$ cat config.mk
export PLATFORM = asap7
export DESIGN_NAME = fft_frame_sequencer
export DESIGN_NICKNAME = d
export VERILOG_FILES = /design/src/rtl/fft_frame_sequencer.sv
export SDC_FILE = /design/constraint.sdc
export NUM_CORES = 1
export LEC_CHECK = 0
export BUFFER_PORTS_ARGS = -buffer_cell BUFx2_ASAP7_75t_R
export CORE_ASPECT_RATIO = 1.75
export CORE_MARGIN = 3
export CORE_UTILIZATION = 50
export CORNER = TC
export DETAILED_ROUTE_END_ITERATION = 8
export GPL_TIMING_DRIVEN = 0
export PLACE_DENSITY = 0.71
export SYNTH_ARGS = -nofsm -noshare
export SYNTH_HDL_FRONTEND = slang
export SYNTH_SLANG_ARGS = --single-unit
$ cat constraint.sdc
# times in ps, capacitances in fF
create_clock -name adc_clk -period 540 [get_ports adc_clk]
set_input_delay 27 -clock adc_clk [delete_from_list [all_inputs] [get_ports adc_clk]]
set_output_delay 27 -clock adc_clk [all_outputs]
set_load 5 [all_outputs]
$ cat src/rtl/fft_frame_sequencer.sv
// rtl/fft_frame_sequencer.sv - collects ADC samples into frames and launches them into an FFT with a watchdog.
// Optional overrun counter is built only when FFT_SEQ_OVERRUN_CNT_EN is defined.
module fft_frame_sequencer #(
  parameter int N_POINTS    = 8,
  parameter int SAMPLE_W    = 32,
  parameter int TIMEOUT_CYC = 1024
) (
  input  logic                         adc_clk,
  input  logic                         reset,
  input  logic [SAMPLE_W-1:0]          sample_in,
  input  logic                         sample_valid,
  input  logic                         fft_done,
  output logic                         fft_start,
  output logic [N_POINTS*SAMPLE_W-1:0] fft_frame,
  output logic                         busy,
  output logic                         frame_pending,
  output logic [15:0]                  overrun_cnt,
  output logic                         timeout_err
);

  localparam int IDX_W = (N_POINTS > 1) ? $clog2(N_POINTS) : 1;
  localparam int WD_W  = (TIMEOUT_CYC > 1) ? $clog2(TIMEOUT_CYC) : 1;
  localparam logic [IDX_W-1:0] IDX_LAST = IDX_W'(N_POINTS - 1);
  localparam logic [WD_W-1:0]  WD_LAST  = WD_W'(TIMEOUT_CYC - 1);

  typedef enum logic [1:0] {
    IDLE   = 2'd0,
    LAUNCH = 2'd1,
    BUSY   = 2'd2
  } state_t;

  state_t                         state;
  state_t                         next_state;
  logic [IDX_W-1:0]               idx;
  logic [WD_W-1:0]                wd;
  logic [SAMPLE_W-1:0]            fill_buf [N_POINTS];
  logic [N_POINTS*SAMPLE_W-1:0]   pending_buf;
  logic [N_POINTS*SAMPLE_W-1:0]   complete_frame;
  logic                           frame_done;
  logic                           consume;
  logic                           timeout_hit;

  assign frame_done = sample_valid && (idx == IDX_LAST);

  // The last sample bypasses the fill buffer so the frame is complete in the same cycle.
  always_comb begin
    complete_frame = '0;
    for (int k = 0; k < N_POINTS; k++) begin
      if (k == N_POINTS - 1)
        complete_frame[k*SAMPLE_W +: SAMPLE_W] = sample_in;
      else
        complete_frame[k*SAMPLE_W +: SAMPLE_W] = fill_buf[k];
    end
  end

  always_ff @(posedge adc_clk) begin
    if (!reset && sample_valid)
      fill_buf[idx] <= sample_in;
  end

  always_ff @(posedge adc_clk) begin
    if (reset)
      idx <= '0;
    else if (sample_valid)
      idx <= (idx == IDX_LAST) ? '0 : idx + 1'b1;
  end

  always_comb begin
    next_state  = state;
    fft_start   = 1'b0;
    busy        = 1'b0;
    consume     = 1'b0;
    timeout_hit = 1'b0;
    case (state)
      IDLE: begin
        if (frame_pending) begin
          consume    = 1'b1;
          next_state = LAUNCH;
        end
      end
      LAUNCH: begin
        fft_start  = 1'b1;
        next_state = BUSY;
      end
      BUSY: begin
        busy = 1'b1;
        if (fft_done) begin
          next_state = IDLE;
        end else if (wd == WD_LAST) begin
          timeout_hit = 1'b1;
          next_state  = IDLE;
        end
      end
      default: next_state = IDLE;
    endcase
  end

  always_ff @(posedge adc_clk) begin
    if (reset) begin
      state         <= IDLE;
      wd            <= '0;
      fft_frame     <= '0;
      frame_pending <= 1'b0;
      pending_buf   <= '0;
      timeout_err   <= 1'b0;
    end else begin
      state <= next_state;
      if (state == BUSY && next_state == BUSY)
        wd <= wd + 1'b1;
      else
        wd <= '0;
      if (consume)
        fft_frame <= pending_buf;
      // A newly completed frame always wins over the one being consumed or overwritten.
      if (frame_done) begin
        pending_buf   <= complete_frame;
        frame_pending <= 1'b1;
      end else if (consume) begin
        frame_pending <= 1'b0;
      end
      if (timeout_hit)
        timeout_err <= 1'b1;
    end
  end

`ifdef FFT_SEQ_OVERRUN_CNT_EN
  logic [15:0] overrun_q;

  always_ff @(posedge adc_clk) begin
    if (reset)
      overrun_q <= '0;
    else if (frame_done && frame_pending && !consume && overrun_q != 16'hFFFF)
      overrun_q <= overrun_q + 16'd1;
  end

  assign overrun_cnt = overrun_q;
`else
  assign overrun_cnt = 16'd0;
`endif

endmodule
After elaboration in Yosys (flattened, before gate mapping):

Memory sizes are Yosys's and may differ from the RTL's. A register that Yosys moved wholly into a read port is not among the register bits.
Cells that the tools add are included.

* add/subtract/negate cells: 2
* bitwise operators: 1
* equal/unequal tests: 5
* mux-type cells: 16
* reduce and logical (&&, ||, !) cells: 7

Operator list (number)
* two-way mux 1 bit: 11
* adder 10 x 1 -> 10 bit, second input constant: 1
* equality test 10 bit, second input constant: 1
* two-way mux 2 bit: 3
* case mux 2 bit (3 select lines): 1
* equality test 2 bit, second input constant: 2
* adder 3 x 1 -> 3 bit, second input constant: 1
* equality test 3 bit, second input constant: 1
* logical AND 1 bit: 3
* two-way mux 3 bit: 1
* equality test 2 x 1 -> 1 bit, second input constant: 1
* zero test 2 bit: 1
* nonzero test 2 bit: 1
* OR reduction 2 bit: 1
* zero test 1 bit: 1
* inverter 1 bit: 1

* register bits: 529
* logic and storage cells: 39
* memories: 1
* output and inout port bits: 276
* input bits: 36
* RAM bits: 256

Memory list
* fill_buf: words 8, bits a word 32, rd ports 7, clocked after memory_dff 7, write ports 1, line 36 `logic [SAMPLE_W-1:0] fill_buf [N_POINTS];`

Depth between registers and ports, before layout:

* depth after elaboration: 8
* gate-level depth with buffers: 7
* gate-level depth less buffers: 4

Worst setup path after synthesis:

No wires, ideal clock.

* kind: register -> register
* start: register wd[0]
* end: register timeout_err
* arrival: 243.7 ps
* path slack: 275.2 ps
* library setup time: 21.1 ps
* cell stages (with the launch flop): 5
* clock period less this slack: 264.8 ps
* path through: DFFHQNx1 > OR5x1 > OR5x1 > OR5x1 > AOI21x1

* word-level cells in the longest chain between the ends: 4

RTL lines
* start: declaration: line 35 `logic [WD_W-1:0] wd;`
* start signal: assignment: line 109 `wd <= wd + 1'b1;`
* equality test 10 bit: line 89 `end else if (wd == WD_LAST) begin`
* two-way mux 1 bit: line 89
* two-way mux 1 bit: line 87 `if (fft_done) begin`
* two-way mux 1 bit: line 74 `case (state)`
* end signal: assignment: line 105 `timeout_err <= 1'b0;`
* end signal: assignment: line 122 `timeout_err <= 1'b1;`
* end: declaration: line 18 `output logic timeout_err`

No other way between the ends.
A chain may end at the register's enable or synchronous reset.

Worst setup path in the final report:

* start: register idx[1]
* end: register pending_buf[7] (read register of fill_buf)

* word-level cells in the longest chain between the ends: 2

RTL lines
* start: declaration: line 34 `logic [IDX_W-1:0] idx;`
* start signal: assignment: line 65 `idx <= (idx == IDX_LAST) ? '0 : idx + 1'b1;`
* equality test 3 bit: line 43 `assign frame_done = sample_valid && (idx == IDX_LAST);`
* logical AND 1 bit: line 43
* end: declaration: line 37 `logic [N_POINTS*SAMPLE_W-1:0] pending_buf;`

No other way between the ends.

==> Flow_metrics.wiki <==
{| class="wikitable"
! Metric !! Value
|-
| Port Buffer Count || 294
|-
| Pin count of the biggest net entering global routing || 29
|-
| Final design utilization || 0.5704
|-
| Setup repair after global routing missed its margin || no
|-
| CP required || 617 ps
|-
| Final setup violation count || 0
|-
| Worst reg2reg setup slack || 220 ps
|-
| Number of vias per cell || 7.279
|-
| Die outline area || 0.001213 mm²
|-
| Hpwl dp || 7594 µm
|-
| Worst hold path class || primary input to flip-flop
|-
| First-pass GRT wire length || 15370 µm
|-
| Most used cell along the critical path || BUFx2_ASAP7_75t_R
|-
| WP data arrival || 398 ps
|-
| Worst flop-to-flop path startpoint || idx[1]
|-
| TritonCTS clock tree || built
|-
| Critical-path cell with the highest stage delay || DFFHQNx1_ASAP7_75t_R
|-
| Cell count after synthesis || 3009
|-
| Number of ports placed on the die boundary || 312
|-
| Horizontal extent of the die || 27.64 µm
|-
| Leftover overflow at the end of global routing || 0
|-
| Share of post-route cells with drive strength above 1 || 0.3801
|-
| Total leakage power || 465.7 nW
|-
| Relative area change from synthesis to final layout || 12.84%
|-
| Minimum clock period || 320.2 ps
|-
| CP endpoint || pending_buf[7]
|-
| Final clock period utilization by the worst path || 0.5930
|-
| Synth Register Bits || 753
|-
| Type of origin of the critical path || flip-flop
|-
| Top cells by area in the synthesized netlist || DFFHQNx1_ASAP7_75t_R 54%, OA211x2_ASAP7_75t_R 15%, NAND2x1_ASAP7_75t_R 13%
|-
| Worst slew slack as a fraction of its limit || 0.7261
|-
| Detailed Route Iter0 Violations || 622
|-
| Power consumption || 0.003185 W
|-
| Final setup skew || 10.53 ps
|-
| Die Span Y || 43.87 µm
|-
| Number of standard-cell rows in the floorplan || 139
|-
| Weighted congestion reported at the end of routability-driven placement || 0.5754
|-
| Sum of negative setup slack || 0 ps
|-
| Number of clock buffers inserted by TritonCTS || 36
|-
| Overall fraction of global-route tracks in use || 0.1023
|-
| Power density over the cells || 6887 mW/mm²
|-
| Total via count in the routed design || 27397
|-
| Per-instance average area after synthesis || 0.1362 µm²
|-
| Launch point of the worst path || idx[1]
|-
| Final cell area excluding filler cells || 462.4 µm²
|-
| Clock edge transition at the registers on the reported setup and hold paths || 25 ps
|-
| Number of unique standard cell types used by synthesis || 23
|-
| DRT Pass-1 Iters || 4
|-
| Maximum fanout count along the critical path || 10
|-
| Worst Setup Path Type || flip-flop to flip-flop
|-
| Routed Antenna Nets || 0
|-
| Buffer count from post-CTS setup fixing || 0
|-
| Cell count of the worst reg-to-reg path || 6
|-
| Routed wire per std cell || 2.847 µm
|-
| Slowest cell delay on critical path || 75 ps
|-
| Chain of cells forming the critical path || NOR2x1 -> AND3x1 -> BUFx3 -> BUFx2 -> BUFx2 -> OA211x2
|-
| Max Freq || 3.123 GHz
|-
| Routed WL || 10720 µm
|-
| Via count of the first global-routing pass || 25539
|-
| # diodes || 0
|-
| Final-layout fill cell count || 4138
|-
| Insertion delay of the later-clocked pin in the worst-skew pair || 98 ps
|-
| Portion of synthesized cell area occupied by the leading cell type || 0.5358
|-
| Final Slew Violations || 0
|-
| Net count reported at finish || 3499
|-
| Capture point of the worst reg-to-reg path || pending_buf[7]
|-
| Post-synthesis cell type with the largest combined area || DFFHQNx1_ASAP7_75t_R
|-
| CTS Root Cell || BUFx8_ASAP7_75t_R
|-
| Initial Util || 0.5055
|-
| Number of H-tree levels || 2
|-
| Placed instance area || 440.0 µm²
|-
| Hold Violations, Final || 0
|-
| Clock sink count || 753
|-
| Launch point of the worst hold path || sample_in[15]
|-
| Yosys Warn Count || 2
|-
| Netlist area before placement || 409.8 µm²
|-
| Max-capacitance violation count || 0
|-
| Core area || 810.6 µm²
|-
| Post-route DRC || 0
|-
| Worst ir drop on vdd || 5610 µV
|-
| Max Buffers Root-to-Sink || 3
|-
| Slew at the pin closest to its max-slew limit || 87.66 ps
|-
| Fraction of the yosys area taken by sequential cells || 0.5358
|-
| Post-Route Hold Slack || 2.206 ps
|-
| Result of the run || complete, no violations
|-
| Category of the worst setup path capture point || flip-flop
|}
==> logic make-up (layout without fill, tap and decap cells) <==
logic type      Yosys count  after routing  share of synthesized area
xor+xnor                  3              3                   0.001174
buf+inv                 729           1191                    0.09678
compound gates          746            746                     0.1995
other cells               1             16                  0.0001067
simple gates            777            777                     0.1666
flops                   753            753                     0.5358
==> worst max-delay path: cells and delay by family (launching register included) <==
| family | cells | cell delay (ps) |
|---|---|---|
| flops | 1 | 75 |
| simple gates | 2 | 61 |
| buf+inv | 3 | 127 |
| compound gates | 1 | 33 |
==> flip-flops by register name, summed over array words and instances (netlist names) <==
name,flops
fft_frame,256
fill_buf,224
frame_pending,1
idx,3
pending_buf,256
state,2
timeout_err,1
wd,10
==> where the power goes <==
part           leakage, nW  total, W  switching, W  internal (W)
combinational          279  0.000238      0.000111      0.000127
clock                 21.6   0.00108      0.000553      0.000526
sequential             165   0.00187     0.0000721       0.00180
total                  466   0.00318      0.000736       0.00245
==> worst min path at each step <==
| stage | slack (ps) | cells past startpoint | end |
|---|---|---|---|
| 3_5_place_dp | 54 | 1 | timeout_err |
| 4_1_cts | 0.4 | 3 | fill_buf[5][13] |
| 2_1_floorplan | 35 | 1 | fill_buf[1][10] |
| 6_report | 2 | 3 | fill_buf[0][15] |
| 5_1_grt | 0.06 | 3 | fill_buf[5][13] |
| 3_3_place_gp | 54 | 1 | timeout_err |
==> layer usage <==
layer  vias to the layer above  track usage  routed length, µm
M5                           2      0.02698                459
M3                        1570       0.2220               5361
M1                       10513            -                  -
M4                         279      0.03846               1276
M6                           0            0                  5
M7                           -            0                  0
M2                       15033       0.2069               3615
==> stage by stage <==
step                setup WS, ps  instances
finish                     219.8       3764
global route               215.4       3764
CTS                        221.6       3763
detailed placement         228.9       3596
global placement           231.7       3596
floorplan                  275.2       3024
==> area by class of cell <==
class	instances	area [µm²]	area share
buffer	239	18.20	0.03935
tap	278	8.106	0.01753
clock inverter	8	1.196	0.002586
tie	16	0.6998	0.001514
clock buffer	53	13.41	0.02901
multi-input combinational	1526	150.5	0.3255
timing repair buffer	401	29.23	0.06322
inverter	490	21.46	0.04641
sequential	753	219.6	0.4749
==> cells in the final DEF, fill, tap and decap left out <==
master,synthesis,layout
AND2x2_ASAP7_75t_R,7,7
NOR2x1_ASAP7_75t_R,129,129
BUFx4f_ASAP7_75t_R,8,13
INVx5_ASAP7_75t_R,0,1
AND4x1_ASAP7_75t_R,1,1
AOI21x1_ASAP7_75t_R,3,3
OA211x2_ASAP7_75t_R,512,512
OR4x1_ASAP7_75t_R,4,4
BUFx10_ASAP7_75t_R,0,4
DFFHQNx1_ASAP7_75t_R,753,753
AND3x1_ASAP7_75t_R,10,10
BUFx8_ASAP7_75t_R,0,5
INVx1_ASAP7_75t_R,488,488
AND5x1_ASAP7_75t_R,4,4
XOR2x2_ASAP7_75t_R,3,3
INVx3_ASAP7_75t_R,0,5
BUFx3_ASAP7_75t_R,29,29
OR3x1_ASAP7_75t_R,1,1
AO21x1_ASAP7_75t_R,132,132
INVx2_ASAP7_75t_R,2,2
BUFx16f_ASAP7_75t_R,0,32
OAI21x1_ASAP7_75t_R,2,2
OA21x2_ASAP7_75t_R,97,97
CKINVDCx6p67_ASAP7_75t_R,0,1
BUFx24_ASAP7_75t_R,0,1
BUFx2_ASAP7_75t_R,202,609
CKINVDCx12_ASAP7_75t_R,0,1
TIELOx1_ASAP7_75t_R,1,16
NAND2x1_ASAP7_75t_R,614,614
OR2x2_ASAP7_75t_R,3,3
OR5x1_ASAP7_75t_R,4,4
==> timing repair <==
item,CTS,global route
hold buffers,106,1
setup endpoints to repair,0,0
gates resized for setup,0,0
endpoints found under the hold margin,268,4
==> synth_stat cells (all sizes together) <==
cell    instances
BUF           239
XOR2            3
INV           490
OA21           97
DFFHQN        753
NOR2          129
AND5            4
AOI21           3
OR4             4
AND3           10
OR3             1
NAND2         614
AND2            7
AO21          132
OR2             3
TIELO           1
AND4            1
OA211         512
OR5             4
OAI21           2
Note: power is estimated with default switching activity, not from simulation.
